File: src/rtl/string_pov_receiver_if.sv
// Signal bundle between the POV string receiver and its line/display side.
// The receiver takes the slave view; the driver of the serial line and the
// consumer of the string image take the master view.
interface string_pov_receiver_if #(
  parameter int N_CHARS = 11,
  parameter int CHAR_W  = 7
);
  logic                          RecvBit;
  logic [0:N_CHARS*CHAR_W-1]     StringPOV;
  logic                          Complete;
  logic                          ParityError;
  logic                          FrameError;
  logic                          Busy;

  modport master (
    output RecvBit,
    input  StringPOV, Complete, ParityError, FrameError, Busy
  );

  modport slave (
    input  RecvBit,
    output StringPOV, Complete, ParityError, FrameError, Busy
  );
endinterface

File: src/rtl/string_pov_receiver.sv
// POV string link receiver: recovers 10-bit character frames (start, 7 data
// LSB first, even parity, stop) and assembles up to N_CHARS characters into a
// string image. A null character or a full string ends the string; the image
// is then published on StringPOV together with a one-cycle Complete pulse.
module string_pov_receiver #(
  parameter int CLKS_PER_BIT = 16,
  parameter int N_CHARS      = 11,
  parameter int CHAR_W       = 7
) (
  input  logic                 clk,
  input  logic                 Reset,
  string_pov_receiver_if.slave bus
);

  localparam int POV_W  = N_CHARS * CHAR_W;
  localparam int CNT_W  = $clog2(CLKS_PER_BIT);
  localparam int BASE_W = $clog2(POV_W);
  localparam logic [CNT_W-1:0] HALF_LAST = CNT_W'(CLKS_PER_BIT / 2 - 1);
  localparam logic [CNT_W-1:0] BIT_LAST  = CNT_W'(CLKS_PER_BIT - 1);
  localparam logic [2:0]       LAST_BIT  = 3'(CHAR_W - 1);
  localparam logic [3:0]       LAST_CHAR = 4'(N_CHARS - 1);

  typedef enum logic [2:0] {
    S_IDLE, S_START, S_DATA, S_PARITY, S_STOP, S_RESYNC, S_STORE, S_DONE
  } state_t;

  state_t              state, next_state;
  logic                sync1, sync2, line_q;
  logic                line, fall;
  logic [CNT_W-1:0]    baud_cnt;
  logic                half_tick, bit_tick;
  logic [2:0]          bit_idx;
  logic [CHAR_W-1:0]   char_buf;
  logic                sticky_perr;
  logic [3:0]          char_idx;
  logic [BASE_W-1:0]   slot_base;
  logic [0:POV_W-1]    shadow;
  logic [0:POV_W-1]    string_pov;
  logic                parity_error, complete, frame_error, busy;

  assign line      = sync2;
  assign fall      = line_q & ~sync2;
  assign half_tick = (baud_cnt == HALF_LAST);
  assign bit_tick  = (baud_cnt == BIT_LAST);
  assign slot_base = BASE_W'(char_idx * CHAR_W);

  // Two-flop synchroniser for the asynchronous line plus one delay flop for edge detection.
  always_ff @(posedge clk or negedge Reset) begin
    // NOTE: sequential state uses non-blocking assignments so every flop samples pre-edge values.
    if (!Reset) begin
      sync1  <= 1'b1;
      sync2  <= 1'b1;
      line_q <= 1'b1;
    end else begin
      sync1  <= bus.RecvBit;
      sync2  <= sync1;
      line_q <= sync2;
    end
  end

  // FSM state register.
  always_ff @(posedge clk or negedge Reset) begin
    if (!Reset) state <= S_IDLE;
    else        state <= next_state;
  end

  // FSM next-state logic.
  always_comb begin
    // NOTE: next_state gets a default before the case so no latch is inferred.
    next_state = state;
    case (state)
      S_IDLE:   if (fall) next_state = S_START;
      S_START:  if (half_tick) next_state = line ? S_IDLE : S_DATA;
      S_DATA:   if (bit_tick && bit_idx == LAST_BIT) next_state = S_PARITY;
      S_PARITY: if (bit_tick) next_state = S_STOP;
      S_STOP:   if (bit_tick) next_state = line ? S_STORE : S_RESYNC;
      S_RESYNC: if (line) next_state = S_IDLE;
      S_STORE:  next_state = (char_buf == '0 || char_idx == LAST_CHAR) ? S_DONE : S_IDLE;
      S_DONE:   next_state = S_IDLE;
      default:  next_state = S_IDLE;
    endcase
  end

  // Baud counter: half a bit to the start-bit centre, then whole bits between mid-bit samples.
  always_ff @(posedge clk or negedge Reset) begin
    if (!Reset) begin
      baud_cnt <= '0;
    end else begin
      case (state)
        S_START:                  baud_cnt <= half_tick ? '0 : baud_cnt + CNT_W'(1);
        S_DATA, S_PARITY, S_STOP: baud_cnt <= bit_tick  ? '0 : baud_cnt + CNT_W'(1);
        default:                  baud_cnt <= '0;
      endcase
    end
  end

  // Character assembly, parity accumulation, shadow string and published image.
  always_ff @(posedge clk or negedge Reset) begin
    if (!Reset) begin
      bit_idx      <= '0;
      char_buf     <= '0;
      sticky_perr  <= 1'b0;
      char_idx     <= '0;
      // NOTE: the shadow string is plain flops and is reset so unfilled slots always read 0.
      shadow       <= '0;
      string_pov   <= '0;
      parity_error <= 1'b0;
    end else begin
      case (state)
        S_DATA: if (bit_tick) begin
          char_buf[bit_idx] <= line;
          bit_idx           <= (bit_idx == LAST_BIT) ? '0 : bit_idx + 3'd1;
        end
        S_PARITY: if (bit_tick) sticky_perr <= sticky_perr | (line ^ (^char_buf));
        S_STORE: begin
          shadow[slot_base +: CHAR_W] <= char_buf;
          if (next_state == S_IDLE) char_idx <= char_idx + 4'd1;
        end
        S_DONE: begin
          string_pov   <= shadow;
          parity_error <= sticky_perr;
          shadow       <= '0;
          char_idx     <= '0;
          sticky_perr  <= 1'b0;
        end
        default: ;
      endcase
    end
  end

  // Registered status outputs, decoded one cycle ahead so they align with the state they describe.
  always_ff @(posedge clk or negedge Reset) begin
    if (!Reset) begin
      complete    <= 1'b0;
      frame_error <= 1'b0;
      busy        <= 1'b0;
    end else begin
      complete    <= (next_state == S_DONE);
      frame_error <= (state == S_STOP) && bit_tick && !line;
      busy        <= (next_state != S_IDLE);
    end
  end

  assign bus.StringPOV   = string_pov;
  assign bus.Complete    = complete;
  assign bus.ParityError = parity_error;
  assign bus.FrameError  = frame_error;
  assign bus.Busy        = busy;

endmodule

File: src/flat_wrapper.sv
// flat-port wrapper written by rule: the top's interface ports become plain ports
module string_pov_receiver_flat 
#(
  parameter int CLKS_PER_BIT = 16,
  parameter int N_CHARS      = 11,
  parameter int CHAR_W       = 7
)
  (clk, Reset, bus_RecvBit, bus_StringPOV, bus_Complete, bus_ParityError, bus_FrameError, bus_Busy);
  string_pov_receiver_if #(.N_CHARS(N_CHARS), .CHAR_W(CHAR_W)) bus_i ();
  input  logic clk;
  input  logic Reset;
  input wire logic [$bits(bus_i.RecvBit)-1:0] bus_RecvBit;
  output wire logic [$bits(bus_i.StringPOV)-1:0] bus_StringPOV;
  output wire logic [$bits(bus_i.Complete)-1:0] bus_Complete;
  output wire logic [$bits(bus_i.ParityError)-1:0] bus_ParityError;
  output wire logic [$bits(bus_i.FrameError)-1:0] bus_FrameError;
  output wire logic [$bits(bus_i.Busy)-1:0] bus_Busy;
  assign bus_i.RecvBit = bus_RecvBit;
  assign bus_StringPOV = bus_i.StringPOV;
  assign bus_Complete = bus_i.Complete;
  assign bus_ParityError = bus_i.ParityError;
  assign bus_FrameError = bus_i.FrameError;
  assign bus_Busy = bus_i.Busy;
  string_pov_receiver #(.CLKS_PER_BIT(CLKS_PER_BIT), .N_CHARS(N_CHARS), .CHAR_W(CHAR_W)) u_core (.clk(clk), .Reset(Reset), .bus(bus_i));
endmodule
File: config.mk
export PLATFORM = ihp-sg13g2
export DESIGN_NAME = string_pov_receiver_flat
export DESIGN_NICKNAME = d
export VERILOG_FILES = /design/src/rtl/string_pov_receiver_if.sv /design/src/rtl/string_pov_receiver.sv /design/src/flat_wrapper.sv
export SDC_FILE = /design/constraint.sdc
export NUM_CORES = 1
export LEC_CHECK = 0
export ABC_AREA = 1
export CORE_MARGIN = 20
export CORE_UTILIZATION = 56
export CTS_CLUSTER_DIAMETER = 30
export DETAILED_ROUTE_END_ITERATION = 10
export DONT_BUFFER_PORTS = 1
export HOLD_SLACK_MARGIN = 0.02
export MAX_ROUTING_LAYER = Metal4
export PLACE_DENSITY = 0.78
export REMOVE_ABC_BUFFERS = 1
export SLEW_MARGIN = 5
export SYNTH_ARGS = -nofsm -noshare
export SYNTH_HDL_FRONTEND = slang
export SYNTH_SLANG_ARGS = --single-unit
File: constraint.sdc
create_clock -name clk -period 1.2 [get_ports clk]
set_clock_uncertainty 0.05 [all_clocks]
set_input_delay 0.06 -clock clk [delete_from_list [all_inputs] [get_ports clk]]
set_output_delay 0.06 -clock clk [all_outputs]
set_load 0.01 [all_outputs]
==> Yosys cells after proc, flatten, opt, wreduce, memory -nomap -nowiden <==
Index checks and enable logic that the tools add are counted.
{ "word_totals": {"reg_bits": 183, "inputBits": 3} }
{ "op_classes": {"add_sub_neg": 4, "mul": 1, "order_cmp": 2, "eq_ne": 14, "shifts": 2, "mux": 23, "bitwise": 5, "reduce_logical": 17} }
{ "op_table": {"columns": ["op", "count"], "rows": [
  ["77-bit one-hot mux with 2 select lines", 1],
  ["78-bit by 9-bit variable shift with 77-bit output (first input constant)", 1],
  ["78-bit by 9-bit indexed part select with 77-bit output", 1],
  ["77-bit bitwise mux", 1],
  ["3-bit two-way mux", 8],
  ["3-bit one-hot mux with 8 select lines", 1],
  ["3-bit equality test (second input constant)", 6],
  ["4-bit one-hot mux with 2 select lines", 2],
  ["4-bit two-way mux", 3],
  ["8-bit negator with 9-bit output", 1],
  ["4-bit by 1-bit adder with 4-bit output (second input constant)", 2],
  ["4-bit equality test (second input constant)", 2],
  ["7-bit inverter with 8-bit output", 1],
  ["7-bit bitwise mux", 1],
  ["7-bit zero test", 1],
  ["4-bit by 3-bit multiplier with 7-bit output (second input constant)", 1],
  ["7-bit parity", 1],
  ["3-bit by 2-bit equality test with 1-bit output (second input constant)", 2],
  ["3-bit zero test", 2],
  ["2-bit AND reduction", 3],
  ["4-bit by 3-bit equality test with 1-bit output (second input constant)", 1],
  ["1-bit logical AND", 4],
  ["3-bit by 4-bit < comparator with 1-bit output (second input constant)", 1],
  ["2-bit two-way mux", 2],
  ["16 further kinds", 19]
]} }

==> Logic depth before layout (Yosys ltp) <==
Gate-level depths: netlist of the first run.
{ "logic_depth": {"word_depth": 7, "ltp_mapped": 12} }

==> Worst setup path before layout of the first run <==
OpenSTA, ideal clock, no wires.
{ "synth_path": {"path_type": "reg-to-reg", "from": "register u_core.char_idx[3]", "to": "register u_core.shadow[73] (netlist name)", "setup_ns": 0.129, "t_arrival_ns": 0.993, "slack_ns": 0.028, "path_stages_with_launch": 11, "period_less_slack_ns": 1.172, "cell_sequence": "dfrbpq_1 -> inv_4 -> nor2_2 -> inv_4 -> nand2_2 -> xnor2_1 -> inv_2 -> buf_8 -> nand2_2 -> nand3_1 -> o21ai_1"} }
{ "synth_via": {"elab_chain_cells": 6, "elab_cells_between_ends": 7, "classes_between": "add/sub: 1; mul: 1; shift: 2; mux: 2; bitwise: 1"} }
{ "synth_lines": {"columns": ["element", "line_no", "rtl"], "rows": [
  ["start, declared", "string_pov_receiver.sv:35", "logic [3:0] char_idx;"],
  ["start signal, assigned", "string_pov_receiver.sv:117", "if (next_state == S_IDLE) char_idx <= char_idx + 4'd1;"],
  ["4-bit by 3-bit multiplier with 7-bit output *", "string_pov_receiver.sv:45", "assign slot_base = BASE_W'(char_idx * CHAR_W);"],
  ["7-bit inverter with 8-bit output (implied by the code) *", "string_pov_receiver.sv:116", "shadow[slot_base +: CHAR_W] <= char_buf;"],
  ["8-bit negator with 9-bit output *", "string_pov_receiver.sv:116", null],
  ["78-bit by 9-bit indexed part select with 77-bit output / 78-bit by 9-bit variable shift with 77-bit output (equally long branches)", "string_pov_receiver.sv:116", null],
  ["77-bit bitwise mux *", "string_pov_receiver.sv:116", null],
  ["77-bit one-hot mux with 2 select lines *", "string_pov_receiver.sv:109", "case (state)"],
  ["end signal, assigned by index", "string_pov_receiver.sv:116", null],
  ["end, declared", "string_pov_receiver.sv:37", "logic [0:POV_W-1] shadow;"]
]} }
Every way passes the cells marked *; elsewhere a longest branch is shown, timed or not.
A chain may end at the register's enable or synchronous reset.

==> Final worst setup path of the first run <==
{ "layout_path": {"from": "register u_core.char_idx[0]", "to": "register u_core.shadow[68] (netlist name)"} }
Same word-level chain as after synthesis.

==> results.yml, run 1 <==
run_status:
  status: "finished with violations"
  violations: "negative hold slack, max-fanout violations, negative setup slack"
sta:
  setup_violations: 65
  hold_viol: 183
  fmax_mhz: 753
  drv_fanout: 1
  rsz0062_at_grt: "true"
  worst_slew_pin_slew_ps: 288
  maxSlewViolCount: 0
  setup_slack_ps: -128
  period_needed_ps: 1330
  min_period_over_period_pct: 111
  hold_slack_ps: -267
  slew_headroom_pct: 88.5
logic_synthesis:
  syn_avg_cell_area_um2: 17.8
  synthTopCellsByArea: "dfrbpq_1, nand2_1, mux2_1, nand3_1, o21ai_1"
  yosysSeqAreaShare_pct: 60.1
  synth_top_area_share_pct: 60.1
  ys_types: 28
  yosys.area_share.simple_pct: 21.7
  synth_ff_type: "dfrbpq_1"
  synth_comb_area_leader: "simple AND/OR/NAND/NOR gates"
  synth-compound-area-share_pct: 4.89
  synth.largest_area_cell: "dfrbpq_1"
  ys_seq_elements: 183
  syn_inst: 836
  synth-xor-area-share_pct: 0.973
  ys_warn_count: 1
  syn_area_um2: 14900
  muxShareOfSynthArea_pct: 6.81
global_route:
  grt.total_usage_pct: 11.8
  grt_pass1_vias: 6383
  antenna_found_initial: 0
  grt_pass1_wl_um: 41800
  grt-ovfl-total: 0
  grt_max_degree: 184
finish:
  fillers: 1077
  area_delta_synth_final_pct: 23.4
  antenna_cells: 0
  fin_util_pct: 71.3
  layout.nets: 1036
  drive_gt1_share_pct: 24.7
clock_network:
  clk_path_buf_depth: 3
  insertion_delay_ps: 390
  cts.clk_slew.worst_paths_ps: 30
  htreeDepth: 5
  cts_root_buffer: "buf_8"
  cts_sinks: 183
  tritoncts: "done"
  cts-buffers-inserted: 49
  hold_buffers: 1
floorplan:
  fp-row-count: 42
  die_area_um2: 41300
  die_w_um: 203
  taps: 0
  fp.coreArea_um2: 25800
  start_util_pct: 57.7
  io_pins: 84
  die_h_um: 203
setup_path:
  critical_path_class: "register to register"
  critPathMaxFanout: 6
  reg2reg_setup_slack_ps: -130
  arrival_ps: 1540
  cp-end-kind: "register"
  crit_path_max_incr_delay_ps: 240
  cp-start-kind: "register"
  rr_endpoint: "u_core.shadow[68]$_DFFE_PN0P_"
  reg2regPathDepth: 11
  cp.required_ps: 1410
  timing.rr.start: "u_core.char_idx[0]$_DFFE_PN0P_"
  crit_slowest_cell: "dfrbpq_2"
  crit_path_cell_trace: "nor2_2 -> inv_4 -> nand2_2 -> xnor2_1 -> inv_2 -> buf_2 -> buf_1 -> nand2_2 -> nor2_2 -> nand2_1 -> o21ai_1"
route:
  drtPass1Iterations: 4
  final_antenna_net_count: 0
  drc: 0
  avgRoutedWirePerCell_um: 26.2
  totalWireLength_um: 27200
  dr_total_vias: 6290
  vias_per_cell: 6.05
  drt_iter0_markers: 314
placed_design:
  portBuffers: 0
  dp.final_hpwl_um: 18500
  place_ws_ps: -159
  routabilityCongestion: 0.622
power_and_ir_drop:
  power.total_mw: 14.5
  power_leakage_nw: 617
  peakVddDrop_mv: 14.1
  cellPowerDensity_nw_per_um2: 789
run:
  drv_cap: 0
min_path:
  hold_class: "input pin to async pin"
[layout make-up]
class / count / area (um^2) / area share, %
Timing Repair Buffer: 175 / 1940 / 10.5
Inverter: 79 / 495 / 2.69
Multi-Input combinational cell: 545 / 5450 / 29.6
Sequential cell: 183 / 8980 / 48.8
Clock buffer: 49 / 1500 / 8.17
Clock inverter: 9 / 49.0 / 0.266
[cell families after synthesis]
group / count (synthesis)
buffers and inverters: 108
and+or+nand+nor: 399
xor gates and xnor gates: 10
DFF: 183
muxes: 56
AOI/OAI and AO/OA: 80
[layer usage]
metal	vias up	track usage [%]	share of wire, %	wire length [um]
Metal1	3268	-	-	-
Metal2	2864	21.8	54	14600
Metal3	158	13.2	42	11500
Metal4	0	0.106	3.9	1070
Metal5	-	-	0	0
[Yosys cell counts (13+ instances only)]
master	count
mux2_1	56
buf_2	14
nand2_1	224
dfrbpq_1	183
nand3_1	54
inv_1	65
o21ai_1	51
nor2_2	13
nor2_1	54
nor3_1	17
a21oi_1	28
[stage by stage]
stage / TNS [ps] / cells / area, um^2
6_report: -3830 / 1040 / 18400
5_1_grt: -10820 / 1040 / 18400
4_1_cts: -17.3 / 1004 / 17700
3_5_place_dp: -3360 / 940 / 15900
3_3_place_gp: -1710 / 940 / 15900
2_1_floorplan: -436350 / 807 / 14600
[flip-flops by register name, summed over array words and instances, names as in the netlist, 3 cells and up]
register,count
u_core.bus.StringPOV,77
u_core.shadow,77
u_core.char_buf,7
u_core.baud_cnt,4
u_core.char_idx,4
u_core.bit_idx,3
u_core.state,3
[power by group]
part / switching (mW) / internal [mW]
registers: 0.0361 / 8.37
logic: 0.145 / 0.115
clock network: 1.88 / 3.98
total: 2.06 / 12.5
[cells in the final DEF, fill, tap and decap left out, drive strengths merged]
cell type | netlist | routed
a21o | 1 | 1
a21oi | 28 | 28
and2 | 1 | 1
buf | 29 | 223
dfrbpq | 183 | 183
dlygate4sd3 | 0 | 1
inv | 79 | 88
mux2 | 56 | 56
nand2 | 234 | 234
nand2b | 5 | 5
nand3 | 54 | 54
nand3b | 1 | 1
nand4 | 9 | 9
nor2 | 67 | 67
nor2b | 3 | 3
nor3 | 22 | 22
nor4 | 3 | 3
o21ai | 51 | 51
xnor2 | 10 | 10
[repair_timing]
action	4_1_cts	5_1_grt
endpoints found under the hold margin	184	93
setup endpoints to repair	104	103
cloned	0	0
pin swaps	12	44
resized for setup	49	92
setup buffers	6	39
[critical path, delay by kind of cell (launching register included)]
kind,cells,cell delay [ps]
XOR/XNOR,1,160
AO/OA/AOI/OAI,1,50
buffers and inverters,4,330
AND/OR/NAND/NOR,5,370
flip-flops,1,240
[worst max-delay path by stage]
stage / start / to / depth (start not counted)
6_report: u_core.char_idx[0]$_DFFE_PN0P_ / u_core.shadow[68]$_DFFE_PN0P_ / 11
3_3_place_gp: u_core.char_idx[0]$_DFFE_PN0P_ / u_core.shadow[38]$_DFFE_PN0P_ / 11
3_5_place_dp: u_core.char_idx[1]$_DFFE_PN0P_ / u_core.shadow[38]$_DFFE_PN0P_ / 10
5_1_grt: u_core.char_idx[0]$_DFFE_PN0P_ / u_core.shadow[42]$_DFFE_PN0P_ / 9
2_1_floorplan: u_core.state[2]$_DFF_PN0_ / u_core.shadow[25]$_DFFE_PN0P_ / 5
4_1_cts: u_core.state[2]$_DFF_PN0_ / u_core.shadow[42]$_DFFE_PN0P_ / 9
Power figures use the tool's default switching activity.
==> run 2: changes to the inputs <==
--- a/config.mk
+++ b/config.mk
@@ -6,6 +6,8 @@
 export NUM_CORES = 1
 export LEC_CHECK = 0
 export ABC_AREA = 1
+export CAP_MARGIN = 20
+export CORE_ASPECT_RATIO = 1.4
 export CORE_MARGIN = 20
 export CORE_UTILIZATION = 56
 export CTS_CLUSTER_DIAMETER = 30
==> results.yml, run 2 (synthesis results as in run 1) <==
route:
  drt_iter0_markers: 398
  final_antenna_net_count: 0
  drc: 0
  vias_per_cell: 6.26
  avgRoutedWirePerCell_um: 26.4
  dr_total_vias: 6439
  drtPass1Iterations: 5
  totalWireLength_um: 27200
floorplan:
  fp.coreArea_um2: 26000
  fp-row-count: 50
  start_util_pct: 57.3
  taps: 0
  die_w_um: 178
  die_h_um: 233
  io_pins: 84
  die_area_um2: 41500
setup_path:
  critPathMaxFanout: 4
  timing.rr.start: "u_core.state[2]$_DFF_PN0_"
  cp.required_ps: 1390
  reg2reg_setup_slack_ps: -80
  cp-end-kind: "register"
  critical_path_class: "register to register"
  arrival_ps: 1480
  reg2regPathDepth: 9
  cp-start-kind: "register"
  rr_endpoint: "u_core.shadow[41]$_DFFE_PN0P_"
clock_network:
  cts_sinks: 183
  insertion_delay_ps: 380
  htreeDepth: 5
  clk_path_buf_depth: 3
  tritoncts: "done"
  cts.clk_slew.worst_paths_ps: 30
  cts_root_buffer: "buf_8"
  cts-buffers-inserted: 49
placed_design:
  dpl_cell_area_um2: 15700
  dp.final_hpwl_um: 17900
  portBuffers: 0
  routabilityCongestion: 0.599
  post-place-cells: 922
sta:
  setup_violations: 38
  fmax_mhz: 779
  period_needed_ps: 1280
  slew_headroom_pct: 90.2
  min_period_over_period_pct: 107
  rsz0062_at_grt: "true"
  setup_slack_ps: -82.9
  worst_slew_pin_slew_ps: 245
  hold_slack_ps: -244
  maxSlewViolCount: 0
  drv_fanout: 1
  tns_ps: -1070
  hold_viol: 183
finish:
  drive_gt1_share_pct: 25.2
  fillers: 1079
  antenna_cells: 0
  area_delta_synth_final_pct: 22.8
  instances_no_fill: 1029
  fin_util_pct: 70.4
  layout.nets: 1025
  stdcell_area_um2: 18300
  mostFrequentLayoutCells: "dfrbpq_1, nand2_1, buf_1"
  layout_commonest_cell: "dfrbpq_1"
run_status:
  status: "finished with violations"
  violations: "negative hold slack, max-fanout violations, negative setup slack"
power_and_ir_drop:
  peakVddDrop_mv: 17.9
  swShare_pct: 14.3
  power_leakage_nw: 635
  power.total_mw: 14.6
  pwr-share-seq_pct: 57.8
  combinationalPowerShare_pct: 1.7
  cellPowerDensity_nw_per_um2: 794
  clkPwrFrac_pct: 40.4
  switchingPower_mw: 2.09
  internal_power_mw: 12.5
global_route:
  grt.total_usage_pct: 11.7
  grt-ovfl-total: 0
  grt_max_degree: 184
  antenna_found_initial: 0
  grt_pass1_vias: 6150
  grt_pass1_wl_um: 40900
run:
  drv_cap: 0
min_path:
  hold_class: "input pin to async pin"
run 2: cell types whose count changed in the layout (fill, tap and decap cells not counted), moves of 2 or more:
cell / before / now
nor3_1: 11 / 9
nor3_2: 11 / 13
buf_16: 18 / 16
inv_2: 15 / 13
buf_1: 104 / 89
nand2_2: 60 / 58
buf_2: 28 / 31
buf_8: 60 / 62
nand2_1: 174 / 176
run 2: final cells by class:
cell class	count	area [um^2]	share of cell area, %
inverters	79	510	2.78
repair buffers	164	1830	10.0
clock inverters	9	49.0	0.267
multi-input cells	545	5450	29.7
clock buffers	49	1500	8.21
flip-flops and latches	183	8980	49.0
run 2: worst max path at each step:
stage                                    from                             to  slack [ps]  depth (start not counted)
4_1_cts        u_core.char_idx[0]$_DFFE_PN0P_  u_core.shadow[47]$_DFFE_PN0P_         -20                         11
6_report            u_core.state[2]$_DFF_PN0_  u_core.shadow[41]$_DFFE_PN0P_         -80                          9
3_3_place_gp   u_core.char_idx[1]$_DFFE_PN0P_  u_core.shadow[38]$_DFFE_PN0P_        -100                         10
5_1_grt        u_core.char_idx[3]$_DFFE_PN0P_  u_core.shadow[20]$_DFFE_PN0P_        -170                          9
3_5_place_dp   u_core.char_idx[0]$_DFFE_PN0P_  u_core.shadow[38]$_DFFE_PN0P_        -130                         11
2_1_floorplan       u_core.state[2]$_DFF_PN0_  u_core.shadow[25]$_DFFE_PN0P_       -2940                          5
run 2: repair_timing:
action,4_1_cts,5_1_grt
setup endpoints to repair,84,124
endpoints found under the hold margin,184,137
pin swaps,7,48
resized for setup,31,118
hold buffers,1,1
setup buffers,6,44
run 2: per-layer routing:
metal / wire length, um / share of wire [%] / up-vias / track usage (%)
Metal5: 0 / 0 / - / -
Metal4: 1230 / 4.5 / 0 / 0.0861
Metal3: 10500 / 39 / 224 / 11.9
Metal2: 15400 / 57 / 2971 / 23.1
Metal1: - / - / 3244 / -
run 2: power by group through the flow:
stage	sequential, mW	clock, mW	combinational [mW]
6_report	8.41	5.88	0.251
4_1_cts	8.41	5.94	0.216
3_5_place_dp	8.48	0	0.204
5_1_grt	8.41	6.26	0.285
2_1_floorplan	8.49	0	0.145
3_3_place_gp	8.48	0	0.202
run 2: critical path, cell delays in order (launching register included):
cell and delay, ps:
dfrbpq_2 200, nand2_2 70, nor2_2 100, nand3_1 90, buf_4 110, buf_1 80, nor3_2 90, buf_8 110
nand4_1 180, o21ai_1 80
run 2: per-stage QoR:
step	worst slack, ps	hold WS (ps)
after floorplan	-2940	60.8
after global placement	-97.7	63.4
after detailed placement	-126	67.4
after CTS	-15.9	-139
after global routing	-171	-254
final	-82.9	-244
==> run 3: changes to the inputs <==
--- a/config.mk
+++ b/config.mk
@@ -9,13 +9,13 @@
 export CAP_MARGIN = 20
 export CORE_ASPECT_RATIO = 1.4
 export CORE_MARGIN = 20
-export CORE_UTILIZATION = 56
+export CORE_UTILIZATION = 61
 export CTS_CLUSTER_DIAMETER = 30
 export DETAILED_ROUTE_END_ITERATION = 10
 export DONT_BUFFER_PORTS = 1
 export HOLD_SLACK_MARGIN = 0.02
 export MAX_ROUTING_LAYER = Metal4
-export PLACE_DENSITY = 0.78
+export PLACE_DENSITY = 0.81
 export REMOVE_ABC_BUFFERS = 1
 export SLEW_MARGIN = 5
 export SYNTH_ARGS = -nofsm -noshare
==> constraint.sdc (replaced) <==
create_clock -name clk -period 1.3 [get_ports clk]
set_clock_uncertainty 0.05 [all_clocks]
set_input_delay 0.065 -clock clk [delete_from_list [all_inputs] [get_ports clk]]
set_output_delay 0.065 -clock clk [all_outputs]
set_load 0.01 [all_outputs]
==> results.yml, run 3 (synthesis results as in run 1) <==
placed_design:
  routabilityCongestion: 0.605
  dp.final_hpwl_um: 18600
  portBuffers: 0
sta:
  maxSlewViolCount: 0
  setup_violations: 20
  rsz0062_at_grt: "true"
  min_period_over_period_pct: 105
  worst_slew_pin_slew_ps: 265
  slew_headroom_pct: 89.4
  setup_slack_ps: -66.0
  hold_viol: 183
  hold_slack_ps: -254
  tns_ps: -541
  drv_fanout: 1
  fmax_mhz: 732
  period_needed_ps: 1370
power_and_ir_drop:
  cellPowerDensity_nw_per_um2: 765
  clkPwrFrac_pct: 40.5
  pwr-share-seq_pct: 57.7
  peakVddDrop_mv: 10.9
  switchingPower_mw: 1.96
  internal_power_mw: 11.5
  swShare_pct: 14.6
  combinationalPowerShare_pct: 1.8
  power.total_mw: 13.5
  power_leakage_nw: 546
floorplan:
  taps: 0
  start_util_pct: 62.3
  die_h_um: 225
  die_area_um2: 38700
  fp-row-count: 48
  fp.coreArea_um2: 24000
  io_pins: 84
  die_w_um: 172
clock_network:
  cts-buffers-inserted: 49
  tritoncts: "done"
  insertion_delay_ps: 390
  clk_path_buf_depth: 3
  cts_sinks: 183
  cts_root_buffer: "buf_8"
  cts.clk_slew.worst_paths_ps: 30
  htreeDepth: 5
setup_path:
  arrival_ps: 1580
  cp-end-kind: "register"
  critPathMaxFanout: 8
  critical_path_class: "register to register"
  cp-start-kind: "register"
  cp.required_ps: 1510
global_route:
  grt.total_usage_pct: 12.7
  antenna_found_initial: 0
  grt_max_degree: 184
  grt-ovfl-total: 0
  grt_pass1_wl_um: 41800
  grt_pass1_vias: 6072
route:
  vias_per_cell: 6.65
  totalWireLength_um: 28800
  drtPass1Iterations: 5
  route.metal4.wl_um: 2180
  dr_wl_metal3_um: 10600
  avgRoutedWirePerCell_um: 29.1
  drc: 0
  drt-metal2-wl_um: 15900
  dr_total_vias: 6573
  drt_iter0_markers: 578
  final_antenna_net_count: 0
finish:
  layout_commonest_cell: "nand2_1"
  mostFrequentLayoutCells: "nand2_1, dfrbpq_1, buf_1"
  layout.nets: 985
  drive_gt1_share_pct: 20.7
  area_delta_synth_final_pct: 18.1
  antenna_cells: 0
run:
  drv_cap: 0
run_status:
  violations: "negative hold slack, max-fanout violations, negative setup slack"
  status: "finished with violations"
min_path:
  hold_class: "input pin to async pin"
-- run 3: power by group through the flow --
| stage | combinational (mW) | clock [mW] | sequential [mW] |
|---|---|---|---|
| after floorplan | 0.134 | 0 | 7.84 |
| after global placement | 0.172 | 0 | 7.83 |
| after detailed placement | 0.183 | 0 | 7.83 |
| after CTS | 0.189 | 5.46 | 7.77 |
| after global routing | 0.268 | 5.76 | 7.77 |
| final | 0.238 | 5.45 | 7.77 |
-- run 3: worst paths after layout --
check,slack (ps),endpoint,cells after the start,startpoint
max reg2reg,-70,u_core.shadow[6]$_DFFE_PN0P_,11,u_core.char_idx[0]$_DFFE_PN0P_
min reg2reg,140,u_core.line$_DFF_PN1_,0,u_core.sync1$_DFF_PN1_
min in group clk,140,u_core.line$_DFF_PN1_,0,u_core.sync1$_DFF_PN1_
min,-250,u_core.bus.StringPOV[68]$_DFFE_PN0P_,0,Reset
max in group asynchronous,1290,u_core.shadow[15]$_DFFE_PN0P_,0,Reset
max,-70,u_core.shadow[6]$_DFFE_PN0P_,11,u_core.char_idx[0]$_DFFE_PN0P_
-- run 3: layer usage --
metal | part of all wire, % | up-vias | track usage, %
Metal5 | 0 | - | -
Metal1 | - | 3157 | -
Metal3 | 37 | 355 | 12.4
Metal4 | 7.6 | 0 | 0.675
Metal2 | 55 | 3061 | 25.1
-- run 3: critical path, stage by stage (launching register included) --
cell and delay, ps:
dfrbpq_2 220, buf_4 110, buf_1 80, nor2_1 100, nand2_1 100, nand2_1 90, nand2_1 60, nand2_1 90
nand2_1 130, nor2_2 120, nand2_1 80, nand2_1 40
-- run 3: cell type report --
class                   instances  area (um^2)
repair buffers                124         1230
fillers                       905         6340
clock buffers                  49         1500
clock inverters                 9         49.0
flip-flops and latches        183         8980
inverters                      79          490
multi-input cells             545         5360
-- run 3: metrics by stage --
stage | instance area [um^2] | worst slack [ps] | cells | util [%] | hold slack (ps)
3_3_place_gp | 15300 | 27.7 | 881 | 63.8 | 69.0
3_5_place_dp | 15300 | -79.9 | 881 | 63.8 | 68.9
5_1_grt | 17600 | -200 | 989 | 73.5 | -247
2_1_floorplan | 14600 | -2840 | 807 | - | 65.8
6_report | 17600 | -66.0 | 989 | 73.5 | -254
4_1_cts | 16900 | 2.41 | 941 | 70.6 | -139
-- run 3: what timing repair did --
| item | 4_1_cts | 5_1_grt |
|---|---|---|
| resized for setup | 15 | 79 |
| endpoints found under the hold margin | 184 | 114 |
| pin swaps | 1 | 28 |
| setup buffers | 1 | 47 |
| hold buffers | 1 | 1 |
| endpoints found under the setup margin | 26 | 111 |
